$ cat src/rtl/mul_iter_radix_if.sv
// Request/response bundle between the EX stage and the iterative multiplier.
// The master drives requests; the multiplier connects through the slave modport.
interface mul_iter_radix_if #(
    parameter int XLEN = 32
);
    logic            start;
    logic [1:0]      mul_opcode;
    logic [XLEN-1:0] operand1;
    logic [XLEN-1:0] operand2;
    logic            abort;
    logic [XLEN-1:0] result;
    logic            done;
    logic            busy;

    modport master (
        output start, mul_opcode, operand1, operand2, abort,
        input  result, done, busy
    );

    modport slave (
        input  start, mul_opcode, operand1, operand2, abort,
        output result, done, busy
    );
endinterface

$ cat src/rtl/mul_iter_radix.sv
// Iterative sign-magnitude multiplier for MUL/MULH/MULHSU/MULHU, BITS_PER_CYCLE bits per CALC cycle.
// Optional early exit on an exhausted multiplier: define MUL_ITER_ZERO_SKIP_EN.
module mul_iter_radix #(
    parameter int XLEN           = 32,
    parameter int BITS_PER_CYCLE = 1
) (
    input logic             clk,
    input logic             rst_n,
    mul_iter_radix_if.slave bus
);
    localparam int NITER = XLEN / BITS_PER_CYCLE;
    localparam int CNT_W = $clog2(NITER);

    localparam logic [1:0] S_IDLE = 2'd0;
    localparam logic [1:0] S_CALC = 2'd1;
    localparam logic [1:0] S_FIX  = 2'd2;
    localparam logic [1:0] S_DONE = 2'd3;

    localparam logic [1:0] OP_MUL    = 2'b00;
    localparam logic [1:0] OP_MULH   = 2'b01;
    localparam logic [1:0] OP_MULHSU = 2'b10;

    logic [1:0]        state;
    logic [CNT_W-1:0]  cnt;
    logic [2*XLEN-1:0] mcand;
    logic [2*XLEN-1:0] prod;
    logic [2*XLEN-1:0] pp;
    logic [XLEN:0]     mplier;
    logic [XLEN:0]     mplier_next;
    logic              neg;
    logic              high_half;
    logic              calc_last;
    logic              a_neg_in;
    logic              b_neg_in;
    logic [XLEN:0]     op1_abs;
    logic [XLEN:0]     op2_abs;
    logic [XLEN-1:0]   result_q;
    logic              done_q;
    logic              busy_q;

    // Magnitudes are formed one bit wider so that |most-negative| is exact.
    always_comb begin
        a_neg_in = bus.operand1[XLEN-1] &&
                   (bus.mul_opcode == OP_MULH || bus.mul_opcode == OP_MULHSU);
        b_neg_in = bus.operand2[XLEN-1] && (bus.mul_opcode == OP_MULH);
        op1_abs  = {1'b0, bus.operand1};
        op2_abs  = {1'b0, bus.operand2};
        if (a_neg_in)
            op1_abs = -{1'b1, bus.operand1};
        if (b_neg_in)
            op2_abs = -{1'b1, bus.operand2};
    end

    // mcand is pre-shifted each cycle, so the partial product lands in place.
    assign pp          = mcand * (2*XLEN)'(mplier[BITS_PER_CYCLE-1:0]);
    assign mplier_next = mplier >> BITS_PER_CYCLE;

`ifdef MUL_ITER_ZERO_SKIP_EN
    assign calc_last = (cnt == CNT_W'(NITER - 1)) || (mplier_next == '0);
`else
    assign calc_last = (cnt == CNT_W'(NITER - 1));
`endif

    always_ff @(posedge clk or negedge rst_n) begin
        if (!rst_n) begin
            state     <= S_IDLE;
            cnt       <= '0;
            mcand     <= '0;
            prod      <= '0;
            mplier    <= '0;
            neg       <= 1'b0;
            high_half <= 1'b0;
            result_q  <= '0;
            done_q    <= 1'b0;
            busy_q    <= 1'b0;
        end else begin
            done_q <= 1'b0;
            case (state)
                S_IDLE: begin
                    // busy still high here means this is the done cycle: refuse start.
                    if (busy_q) begin
                        busy_q <= 1'b0;
                    end else if (bus.start && !bus.abort) begin
                        state     <= S_CALC;
                        busy_q    <= 1'b1;
                        mcand     <= (2*XLEN)'(op1_abs);
                        mplier    <= op2_abs;
                        neg       <= a_neg_in ^ b_neg_in;
                        high_half <= (bus.mul_opcode != OP_MUL);
                        prod      <= '0;
                        cnt       <= '0;
                    end
                end
                S_CALC: begin
                    if (bus.abort) begin
                        state  <= S_IDLE;
                        busy_q <= 1'b0;
                    end else begin
                        prod   <= prod + pp;
                        mcand  <= mcand << BITS_PER_CYCLE;
                        mplier <= mplier_next;
                        cnt    <= cnt + CNT_W'(1);
                        if (calc_last)
                            state <= S_FIX;
                    end
                end
                S_FIX: begin
                    if (bus.abort) begin
                        state  <= S_IDLE;
                        busy_q <= 1'b0;
                    end else begin
                        if (neg)
                            prod <= -prod;
                        state <= S_DONE;
                    end
                end
                S_DONE: begin
                    result_q <= high_half ? prod[2*XLEN-1:XLEN] : prod[XLEN-1:0];
                    done_q   <= 1'b1;
                    state    <= S_IDLE;
                end
                default: state <= S_IDLE;
            endcase
        end
    end

    assign bus.result = result_q;
    assign bus.done   = done_q;
    assign bus.busy   = busy_q;
endmodule

$ cat src/flat_wrapper.sv
// flat-port wrapper written by rule: the top's interface ports become plain ports
module mul_iter_radix_flat 
#(
    parameter int XLEN           = 32,
    parameter int BITS_PER_CYCLE = 1
)
  (clk, rst_n, bus_start, bus_mul_opcode, bus_operand1, bus_operand2, bus_abort, bus_result, bus_done, bus_busy);
  mul_iter_radix_if #(.XLEN(XLEN)) bus_i ();
  input logic clk;
  input logic rst_n;
  input wire logic [$bits(bus_i.start)-1:0] bus_start;
  input wire logic [$bits(bus_i.mul_opcode)-1:0] bus_mul_opcode;
  input wire logic [$bits(bus_i.operand1)-1:0] bus_operand1;
  input wire logic [$bits(bus_i.operand2)-1:0] bus_operand2;
  input wire logic [$bits(bus_i.abort)-1:0] bus_abort;
  output wire logic [$bits(bus_i.result)-1:0] bus_result;
  output wire logic [$bits(bus_i.done)-1:0] bus_done;
  output wire logic [$bits(bus_i.busy)-1:0] bus_busy;
  assign bus_i.start = bus_start;
  assign bus_i.mul_opcode = bus_mul_opcode;
  assign bus_i.operand1 = bus_operand1;
  assign bus_i.operand2 = bus_operand2;
  assign bus_i.abort = bus_abort;
  assign bus_result = bus_i.result;
  assign bus_done = bus_i.done;
  assign bus_busy = bus_i.busy;
  mul_iter_radix #(.XLEN(XLEN), .BITS_PER_CYCLE(BITS_PER_CYCLE)) u_core (.clk(clk), .rst_n(rst_n), .bus(bus_i));
endmodule
$ cat config.mk
export PLATFORM = asap7
export DESIGN_NAME = mul_iter_radix_flat
export DESIGN_NICKNAME = d
export VERILOG_FILES = /design/src/rtl/mul_iter_radix_if.sv /design/src/rtl/mul_iter_radix.sv /design/src/flat_wrapper.sv
export SDC_FILE = /design/constraint.sdc
export NUM_CORES = 1
export LEC_CHECK = 0
export BUFFER_PORTS_ARGS = -buffer_cell BUFx2_ASAP7_75t_R
export CORE_MARGIN = 1
export CORE_UTILIZATION = 55
export CORNER = BC
export DETAILED_ROUTE_END_ITERATION = 8
export GPL_TIMING_DRIVEN = 0
export PLACE_DENSITY = 0.86
export SLEW_MARGIN = 20
export SYNTH_ARGS = -nofsm -noshare
export SYNTH_HDL_FRONTEND = slang
export SYNTH_SLANG_ARGS = --single-unit
$ cat constraint.sdc
# times in ps, capacitances in fF
create_clock -name clk -period 530 [get_ports clk]
set_input_delay 106 -clock clk [delete_from_list [all_inputs] [get_ports clk]]
set_output_delay 106 -clock clk [all_outputs]
set_load 0.5 [all_outputs]
$ cat asap7_excerpts/config.mk
# From asap7/config.mk (excerpt)
# A value set with ?= is a default, which the design's own settings replace.
export DONT_USE_CELLS          = *x1p*_ASAP7* *xp*_ASAP7*
export DONT_USE_CELLS          += SDF* ICG*
export MIN_ROUTING_LAYER       ?= M2
export MIN_CLK_ROUTING_LAYER   ?= M4
export MAX_ROUTING_LAYER       ?= M7
$ cat asap7_excerpts/tech.lef
# From asap7/lef/asap7_tech_1x_201209.lef (excerpt)
LAYER M1
  TYPE ROUTING ;
  DIRECTION VERTICAL ;
  PITCH 0.036 ;
  WIDTH 0.018 ;
END M1
LAYER M2
  TYPE ROUTING ;
  DIRECTION HORIZONTAL ;
  WIDTH 0.018 ;
  PITCH 0.045 0.036 ;
END M2
LAYER M3
  TYPE ROUTING ;
  DIRECTION VERTICAL ;
  PITCH 0.036 ;
  WIDTH 0.018 ;
END M3
LAYER M4
  TYPE ROUTING ;
  DIRECTION HORIZONTAL ;
  PITCH 0.048 ;
  WIDTH 0.024 ;
END M4
LAYER M5
  TYPE ROUTING ;
  DIRECTION VERTICAL ;
  PITCH 0.048 ;
  WIDTH 0.024 ;
END M5
LAYER M6
  TYPE ROUTING ;
  DIRECTION HORIZONTAL ;
  PITCH 0.064 ;
  WIDTH 0.032 ;
END M6
LAYER M7
  TYPE ROUTING ;
  DIRECTION VERTICAL ;
  PITCH 0.064 ;
  WIDTH 0.032 ;
  TYPE ROUTING ;
  DIRECTION VERTICAL ;
END M7
# From asap7/lef/asap7sc7p5t_28_R_1x_220121a.lef (excerpt)
SITE asap7sc7p5t
  CLASS CORE ;
  SIZE 0.054 BY 0.270 ;
END asap7sc7p5t
$ cat asap7_excerpts/setRC.tcl
# From asap7/setRC.tcl (excerpt)
# Resistance in kohm and capacitance in fF, per um of wire. Final timing uses extracted values instead.
set_layer_rc -layer M2 -resistance 4.62311E-02 -capacitance 1.84542E-01
set_layer_rc -layer M3 -resistance 3.63251E-02 -capacitance 1.53955E-01
set_layer_rc -layer M4 -resistance 2.03083E-02 -capacitance 1.89434E-01
set_layer_rc -layer M5 -resistance 1.93005E-02 -capacitance 1.71593E-01
set_layer_rc -layer M6 -resistance 1.18619E-02 -capacitance 1.76146E-01
set_layer_rc -layer M7 -resistance 1.25311E-02 -capacitance 1.47030E-01
set_wire_rc -signal -resistance 3.23151E-02 -capacitance 1.73323E-01
set_wire_rc -clock -resistance 5.13971E-02 -capacitance 1.44549E-01
$ cat asap7_excerpts/cells.lib
/* Parts of the Liberty data used for synthesis and timing (excerpt, values as in the source). It
   holds, for a selection of cell families, the type with the most total area after synthesis. Some
   cells of the worst setup path after layout are included. Delay tables are given for some arcs of
   that path, cut to the rows and columns near its slews and loads. Of an arc's conditions, only
   those that set its delay on the path are kept. All files have the units and conditions of the
   first. Everything else is left out. */
/* asap7/lib/NLDM/asap7sc7p5t_AO_RVT_FF_nldm_211120.lib.gz */
library (asap7sc7p5t_AO_RVT_FF_nldm_211120) {
  delay_model : table_lookup;
  capacitive_load_unit (1,ff);
  leakage_power_unit : "1pW";
  time_unit : "1ps";
  voltage_unit : "1V";
  nom_temperature : 0;
  nom_voltage : 0.77;
  operating_conditions (PVT_0P77V_0C) {
    process : 1;
    temperature : 0;
    voltage : 0.77;
  }
  lu_table_template (delay_template_7x7_x1) {
    variable_1 : input_net_transition;
    variable_2 : total_output_net_capacitance;
  }
  cell (AO21x1_ASAP7_75t_R) {
    area : 0.08748;
    leakage_power () {
      value : 82.0151;
    }
    pin (Y) {
      direction : output;
      function : "(A1 * A2) + (B)";
      max_capacitance : 46.08;
    }
    pin (A1) {
      direction : input;
      capacitance : 0.620008;
      rise_capacitance : 0.620008;
      fall_capacitance : 0.611597;
    }
    pin (A2) {
      direction : input;
      capacitance : 0.634173;
      rise_capacitance : 0.634173;
      fall_capacitance : 0.634001;
    }
    pin (B) {
      direction : input;
      capacitance : 0.634463;
      rise_capacitance : 0.626818;
      fall_capacitance : 0.634463;
    }
  }
  cell (AO221x1_ASAP7_75t_R) {
    area : 0.1458;
    pin (Y) {
      direction : output;
      function : "(A1 * A2) + (B1 * B2) + (C)";
      max_capacitance : 46.08;
      timing () {
        related_pin : "B1";
        timing_sense : positive_unate;
        timing_type : combinational;
        when : "(A1 * !A2 * B2 * !C)";
        cell_rise (delay_template_7x7_x1) {
          index_1 ("5, 10, 20");
          index_2 ("0.72, 1.44, 2.88");
          values ( \
            "16.9394, 19.5447, 24.0049", \
            "18.2913, 20.8882, 25.3343", \
            "21.0983, 23.6875, 28.1323" \
          );
        }
      }
    }
    pin (A1) {
      direction : input;
      capacitance : 0.524398;
      rise_capacitance : 0.51688;
      fall_capacitance : 0.524398;
    }
    pin (A2) {
      direction : input;
      capacitance : 0.490212;
      rise_capacitance : 0.487368;
      fall_capacitance : 0.490212;
    }
    pin (B1) {
      direction : input;
      capacitance : 0.570435;
      rise_capacitance : 0.570421;
      fall_capacitance : 0.570435;
    }
    pin (B2) {
      direction : input;
      capacitance : 0.537586;
      rise_capacitance : 0.537586;
      fall_capacitance : 0.532511;
    }
    pin (C) {
      direction : input;
      capacitance : 0.534412;
      rise_capacitance : 0.526688;
      fall_capacitance : 0.534412;
    }
  }
}
/* asap7/lib/NLDM/asap7sc7p5t_INVBUF_RVT_FF_nldm_220122.lib.gz */
library (asap7sc7p5t_INVBUF_RVT_FF_nldm_211120) {
  lu_table_template (delay_template_7x7_x1) {
    variable_1 : input_net_transition;
    variable_2 : total_output_net_capacitance;
  }
  cell (BUFx3_ASAP7_75t_R) {
    area : 0.08748;
    pin (Y) {
      direction : output;
      function : "A";
      max_capacitance : 92.16;
      timing () {
        related_pin : "A";
        timing_sense : positive_unate;
        timing_type : combinational;
        cell_fall (delay_template_7x7_x1) {
          index_1 ("5, 10, 20, 40");
          index_2 ("1.44, 2.88, 5.76, 11.52");
          values ( \
            "12.1753, 13.7857, 16.5021, 21.2998", \
            "13.7892, 15.4008, 18.1104, 22.91", \
            "16.8735, 18.4813, 21.196, 26.0084", \
            "21.4569, 23.1935, 26.0286, 30.9357" \
          );
        }
      }
    }
    pin (A) {
      direction : input;
      capacitance : 0.693513;
      rise_capacitance : 0.693366;
      fall_capacitance : 0.693513;
    }
  }
}
/* asap7/lib/NLDM/asap7sc7p5t_OA_RVT_FF_nldm_211120.lib.gz */
library (asap7sc7p5t_OA_RVT_FF_nldm_211120) {
  lu_table_template (delay_template_7x7_x1) {
    variable_1 : input_net_transition;
    variable_2 : total_output_net_capacitance;
  }
  cell (OA31x2_ASAP7_75t_R) {
    area : 0.2187;
    pin (Y) {
      direction : output;
      function : "(A1 * B1) + (A2 * B1) + (A3 * B1)";
      max_capacitance : 92.16;
      timing () {
        related_pin : "A1";
        timing_sense : positive_unate;
        timing_type : combinational;
        cell_rise (delay_template_7x7_x1) {
          index_1 ("10, 20");
          index_2 ("2.88, 5.76");
          values ( \
            "25.1763, 29.8385", \
            "28.122, 32.7643" \
          );
        }
      }
    }
    pin (A1) {
      direction : input;
      capacitance : 0.976859;
      rise_capacitance : 0.958731;
      fall_capacitance : 0.976859;
    }
    pin (A2) {
      direction : input;
      capacitance : 0.981166;
      rise_capacitance : 0.965254;
      fall_capacitance : 0.981166;
    }
    pin (A3) {
      direction : input;
      capacitance : 1.15869;
      rise_capacitance : 1.15869;
      fall_capacitance : 1.1571;
    }
    pin (B1) {
      direction : input;
      capacitance : 0.556164;
      rise_capacitance : 0.556164;
      fall_capacitance : 0.54864;
    }
  }
}
/* asap7/lib/NLDM/asap7sc7p5t_SIMPLE_RVT_FF_nldm_211120.lib.gz */
library (asap7sc7p5t_SIMPLE_RVT_FF_nldm_250407) {
  lu_table_template (delay_template_7x7) {
    variable_1 : input_net_transition;
    variable_2 : total_output_net_capacitance;
  }
  cell (OR3x1_ASAP7_75t_R) {
    area : 0.08748;
    pin (Y) {
      direction : output;
      function : "(A) + (B) + (C)";
      max_capacitance : 46.08;
      timing () {
        related_pin : "A";
        timing_sense : positive_unate;
        timing_type : combinational;
        cell_fall (delay_template_7x7) {
          index_1 ("40, 80");
          index_2 ("1.44, 2.88");
          values ( \
            "29.1725, 33.542", \
            "35.8486, 40.2492" \
          );
        }
      }
    }
    pin (A) {
      direction : input;
      capacitance : 0.653695;
      rise_capacitance : 0.653695;
      fall_capacitance : 0.652467;
    }
    pin (B) {
      direction : input;
      capacitance : 0.613187;
      rise_capacitance : 0.60146;
      fall_capacitance : 0.613187;
    }
    pin (C) {
      direction : input;
      capacitance : 0.646268;
      rise_capacitance : 0.633163;
      fall_capacitance : 0.646268;
    }
  }
  cell (XNOR2x2_ASAP7_75t_R) {
    area : 0.16038;
    cell_leakage_power : 154.365;
    leakage_power () {
      value : 154.365;
    }
    pin (Y) {
      direction : output;
      function : "(A * B) + (!A * !B)";
      max_capacitance : 92.16;
      timing () {
        related_pin : "B";
        timing_sense : non_unate;
        timing_type : combinational;
        cell_rise (delay_template_7x7) {
          index_1 ("5, 10");
          index_2 ("1.44, 2.88, 5.76");
          values ( \
            "20.2804, 22.5535, 26.6155", \
            "21.748, 24.0141, 28.081" \
          );
        }
      }
    }
    pin (A) {
      direction : input;
      capacitance : 1.08224;
      rise_capacitance : 1.07583;
      fall_capacitance : 1.08224;
    }
    pin (B) {
      direction : input;
      capacitance : 1.01434;
      rise_capacitance : 1.01434;
      fall_capacitance : 0.918217;
    }
  }
}
/* asap7/lib/NLDM/asap7sc7p5t_SEQ_RVT_FF_nldm_220123.lib */
library (asap7sc7p5t_SEQ_RVT_FF_nldm_220123) {
  lu_table_template (delay_template_7x7) {
    variable_1 : input_net_transition;
    variable_2 : total_output_net_capacitance;
  }
  cell (DFFASRHQNx1_ASAP7_75t_R) {
    area : 0.37908;
    leakage_power () {
      value : 190.671;
    }
    pin (QN) {
      direction : output;
      function : "IQN";
      max_capacitance : 46.08;
      timing () {
        related_pin : "CLK";
        timing_sense : non_unate;
        timing_type : rising_edge;
        cell_fall (delay_template_7x7) {
          index_1 ("5, 10, 20");
          index_2 ("0.72, 1.44, 2.88");
          values ( \
            "36.5224, 40.4407, 46.7566", \
            "38.0546, 41.9779, 48.2945", \
            "40.8568, 44.7739, 51.0991" \
          );
        }
      }
    }
    pin (CLK) {
      direction : input;
      capacitance : 0.503152;
      rise_capacitance : 0.503152;
      fall_capacitance : 0.502958;
    }
    pin (D) {
      direction : input;
      capacitance : 0.623429;
      rise_capacitance : 0.623429;
      fall_capacitance : 0.620511;
    }
    pin (RESETN) {
      direction : input;
      capacitance : 0.802909;
      rise_capacitance : 0.802909;
      fall_capacitance : 0.800303;
    }
    pin (SETN) {
      direction : input;
      capacitance : 1.16446;
      rise_capacitance : 1.16211;
      fall_capacitance : 1.16446;
    }
    ff (IQN,IQNN) {
      clear : "!SETN";
      clocked_on : "CLK";
      next_state : "!D";
      preset : "!RESETN";
    }
  }
}
# --- Use of the excerpt's cells after synthesis ---
synth_cell_usage:
  columns: ["cell_type", "n", "area_um2"]
  rows:
  - ["DFFASRHQNx1", 203, 76.953]
  - ["XNOR2x2", 168, 26.944]
  - ["AO21x1", 274, 23.970]
  - ["OR3x1", 141, 12.335]
  - ["AO221x1", 35, 5.103]
  - ["OA31x2", 6, 1.312]
  - ["BUFx3", 2, 0.175]
  - ["other types (33)", 1754, 167.685]
  - ["total", 2583, 314.476]

# --- Cell delays on the worst setup path of the routed design ---
# Extracted parasitics: loads include the wires, and delays are computed at the effective capacitance, not at the whole load.
layout_launch:
  path_kind: "reg-to-reg"
  launch_clock_arrival_ps: 65.7
layout_path_arcs:
  columns: ["cell_type", "arc", "edge_in_out", "wire_delay_in_ps", "in_slew_ps", "output_load_fF", "cell_delay_ps"]
  rows:
  - ["DFFASRHQNx1", "CLK->QN", "rise->fall", 0.0, 12.2, 0.71, 38.6]
  - ["BUFx3", "A->Y", "fall->fall", 0.0, 14.0, 5.27, 18.6]
  - ["BUFx4", "A->Y", "fall->fall", 0.5, 12.8, 35.36, 39.4]
  - ["BUFx2", "A->Y", "fall->fall", 5.4, 57.1, 12.48, 38.6]
  - ["BUFx2", "A->Y", "fall->fall", 4.1, 39.5, 12.10, 35.6]
  - ["BUFx4f", "A->Y", "fall->fall", 2.3, 36.5, 24.76, 30.1]
  - ["OR3x1", "A->Y", "fall->fall", 13.4, 55.5, 1.69, 32.5]
  - ["FAx1", "CI->CON", "fall->rise", 0.1, 14.5, 3.55, 31.2]
  - ["OA211x2", "A2->Y", "rise->rise", 0.3, 61.5, 2.01, 31.1]
  - ["OA31x2", "A1->Y", "rise->rise", 0.3, 13.0, 3.01, 26.1]
  - ["OR3x1", "B->Y", "rise->rise", 0.5, 14.7, 2.62, 18.1]
  - ["AO31x2", "A1->Y", "rise->rise", 0.3, 18.3, 3.57, 22.2]
  - ["AO21x1", "A1->Y", "rise->rise", 0.7, 16.5, 7.30, 31.7]
  - ["AOI211x1", "A1->Y", "rise->fall", 1.5, 48.2, 2.54, 26.4]
  - ["OA21x2", "A2->Y", "fall->fall", 0.1, 36.5, 1.51, 25.2]
  - ["XNOR2x2", "B->Y", "fall->rise", 0.3, 9.2, 0.69, 20.3]
  - ["AO221x1", "B1->Y", "rise->rise", 0.1, 6.7, 1.01, 18.4]
layout_capture:
  arrival_time_ps: 579.7
  t_required_ps: 581.5
  slack_ps: 1.8

==> results.sh <==
export IMPL_grt_max_degree=74
export IMPL_min_period_ps=528
export IMPL_syn2layout_area_growth_pct=8.83
export IMPL_finalSetupTns_ps=0
export IMPL_die_area_sq_um=671
export IMPL_numPlacedInstances=3067
export IMPL_cts_buffers=14
export IMPL_clock_skew_final_ps=9.28
export IMPL_fmax_mhz=1890
export IMPL_post_cts_setup_buffers=0
export IMPL_wl_m3_mm=4.65
export IMPL_p_per_area_mw_per_mm2=14000
export IMPL_htreeDepth=1
export IMPL_drt_first_pass_iters=6
export IMPL_cp_start_kind="register"
export IMPL_end_kind="register"
export IMPL_drt_iter0_markers=998
export IMPL_coreArea_sq_um=567
export IMPL_io_buffers=103
export IMPL_clkTransAtPathRegs_ps=14
export IMPL_grt_total_usage_pct=16.7
export IMPL_path_max_fanout=28
export IMPL_synth_seq_cells=203
export IMPL_slew_viol_final=0
export IMPL_internal_power_uw=2560
export IMPL_ys_types=40
export IMPL_synth_area_leaders="DFFASRHQNx1 (24%), XNOR2x2 (8.6%), AO21x1 (7.6%), BUFx2 (5.5%), OA21x2 (4.3%)"
export IMPL_clock_sinks=203
export IMPL_dieHeight_um=25.9
export IMPL_yosys_warnings=1
export IMPL_p_leak_uw=0.215
export IMPL_syn_cell_area_sq_um=314
export IMPL_die_w_um=25.9
export IMPL_worstMarginPinSlew_ps=150
export IMPL_min_path_type="in2async"
export IMPL_combinationalPowerShare_pct=70.0
export IMPL_slew_headroom_pct=53.1
export IMPL_synthDominantCellAreaShare_pct=24.5
export IMPL_setup_viol=0
export IMPL_cap_viol_max_count=0
export IMPL_grt_overflow_total=0
export IMPL_wl_m2_mm=2.68
export IMPL_drive_above_1_share_pct=38.0
export IMPL_dpl_hpwl_mm=7.46
export IMPL_grt_pass1_wl_mm=14.0
export IMPL_start_util_pct=55.5
export IMPL_holdWs_ps=37.6
export IMPL_ys_seq_area_share_pct=24.5
export IMPL_wl_mm=9.67
export IMPL_arrival_ps=580
export IMPL_syn_avg_cell_area_sq_um=0.122
export IMPL_cts_tree="built"
export IMPL_clock_path_buffers=3
export IMPL_power_switching_uw=2240
export IMPL_ir_drop_mv=4.57
export IMPL_pin_count=104
export IMPL_ant_nets=0
export IMPL_grt_pass1_vias=24400
export IMPL_crit_type="reg2reg"
export IMPL_wl_per_cell_um=3.13
export IMPL_syn_inst=2583
export IMPL_power_total_uw=4810
export IMPL_power_frac_seq_pct=19.9
export IMPL_finalHoldViolations=0
export IMPL_clock_tree_root_cell="BUFx8"
export IMPL_p_clk_share_pct=10.2
export IMPL_wl_m4_mm=1.77
export IMPL_min_period_over_period_pct=99.7
export IMPL_num_rows=88
export IMPL_outcome="finished clean"
export IMPL_rsz0062_at_grt="no"
export IMPL_finalNonFillerCells=3087
export IMPL_required_ps=581
export IMPL_synth_largest_area_cell="DFFASRHQNx1"
export IMPL_diodes=0
export IMPL_drc=0
export IMPL_finish_net_count=2975
export IMPL_routabilityCongestion=0.712
export IMPL_clk_latency_ps=70
export IMPL_vias=28200
export IMPL_drt_vias_per_instance=9.12
export IMPL_p_sw_share_pct=46.7
layer usage:
metal,up-vias,global-route usage (%),part of all wire (%)
M1,9596,-,-
M2,14800,36.0,28
M3,3253,34.1,48
M4,495,5.78,18
M5,19,5.73,5.6
M6,4,0.00930,0.22
M7,-,0.0250,0.031
synth_stat cells:
cell	count
NAND2x1	122
BUFx2	236
OA31x2	6
AND3x1	109
NOR3x1	7
AO31x2	4
AOI211x1	14
XOR2x2	56
MAJx2	30
OA211x2	107
AOI22x1	3
AO32x1	61
NAND3x1	13
OAI22x1	8
OA222x2	4
OR3x1	141
OR4x1	62
AOI21x1	53
AO22x1	29
OA22x2	10
DFFASRHQNx1	203
NOR2x1	102
AO221x1	35
FAx1	1
AND4x1	40
AO21x1	274
AND2x2	107
OAI21x1	70
BUFx3	2
OA221x2	3
TIEHIx1	1
AOI221x1	6
OR5x1	19
AO211x2	9
AND5x1	14
XNOR2x2	168
OR2x2	101
OA21x2	133
AO33x2	4
INVx1	216
logic make-up (layout without fill, tap and decap cells):
family	after synthesis	after routing	share of synthesized area, %
AND/OR/NAND/NOR	837	837	24.5
AO/OA/AOI/OAI	833	833	29.7
buffers and inverters	454	580	8.53
XOR/XNOR	224	224	11.4
flip-flops	203	203	24.5
adder cells (fa/ha/maj)	31	31	1.32
other	1	203	0.0139
registers in the layout, indices dropped and copies added (netlist names):
signal	flops
u_core.bus.busy	1
u_core.bus.done	1
u_core.bus.result	32
u_core.cnt	5
u_core.high_half	1
u_core.mcand	64
u_core.mplier	32
u_core.neg	1
u_core.prod	64
u_core.state	2
placed cells by master (no fill, tap or decap), types with 40 or more instances in the layout:
| master | instances |
|---|---|
| AND2x2 | 107 |
| AND3x1 | 109 |
| AND4x1 | 40 |
| AO21x1 | 274 |
| AO32x1 | 61 |
| AOI21x1 | 53 |
| BUFx2 | 334 |
| DFFASRHQNx1 | 203 |
| INVx1 | 216 |
| NAND2x1 | 122 |
| NOR2x1 | 102 |
| OA211x2 | 107 |
| OA21x2 | 133 |
| OAI21x1 | 70 |
| OR2x2 | 101 |
| OR3x1 | 141 |
| OR4x1 | 62 |
| TIEHIx1 | 203 |
| XNOR2x2 | 168 |
| XOR2x2 | 56 |
power by group through the flow:
stage | Clock [uW] | Combinational (uW) | Sequential (uW)
6_report | 489 | 3360 | 955
5_1_grt | 503 | 3420 | 963
4_1_cts | 486 | 3280 | 952
3_5_place_dp | 0 | 3270 | 963
3_3_place_gp | 0 | 3230 | 963
2_1_floorplan | 0 | 2750 | 942
final timing paths:
| check | start | to | cells after the start | slack, ps |
|---|---|---|---|---|
| worst max-delay path | u_core.mplier[0] | u_core.prod[54] | 16 | 2 |
| max in group asynchronous | rst_n | u_core.prod[6] | 3 | 366 |
| min in group clk | u_core.mplier[18] | u_core.mplier[18] | 1 | 39 |
| worst min-delay path | rst_n | u_core.mcand[53] | 1 | 38 |
| worst max register to register | u_core.mplier[0] | u_core.prod[54] | 16 | 2 |
| worst min register to register | u_core.mplier[18] | u_core.mplier[18] | 1 | 39 |
worst max-delay path: stages (launching register included):
cell and delay, ps:
DFFASRHQNx1 39, BUFx3 19, BUFx4 39, BUFx2 39, BUFx2 36, BUFx4f 30, OR3x1 32, FAx1 31
OA211x2 31, OA31x2 26, OR3x1 18, AO31x2 22, AO21x1 32, AOI211x1 26, OA21x2 25, XNOR2x2 20
AO221x1 18
per-stage QoR:
step | cell area [sq um] | utilization (%) | setup WS, ps
after floorplan | 323 | - | 35.3
after global placement | 336 | 59.2 | -66.3
after detailed placement | 337 | 59.4 | -66.6
after CTS | 342 | 60.3 | 19.0
after global routing | 342 | 60.3 | 0.142
final | 342 | 60.3 | 1.76
repair_timing:
action | in CTS | in global routing
gates resized for setup | 2 | 1
setup endpoints to repair | 26 | 2
hold buffers | 0 | 0
final cells by class:
type | count | area [sq um]
Tie cell | 203 | 8.88
Clock buffer | 16 | 4.61
Timing Repair Buffer | 106 | 8.51
Tap cell | 176 | 5.13
Fill cell | 2829 | 225
Clock inverter | 7 | 0.831
Inverter | 216 | 9.45
Sequential cell | 203 | 77.0
Buffer | 235 | 17.2
Multi-Input combinational cell | 1925 | 211
Note: power is estimated with default switching activity, not from simulation.
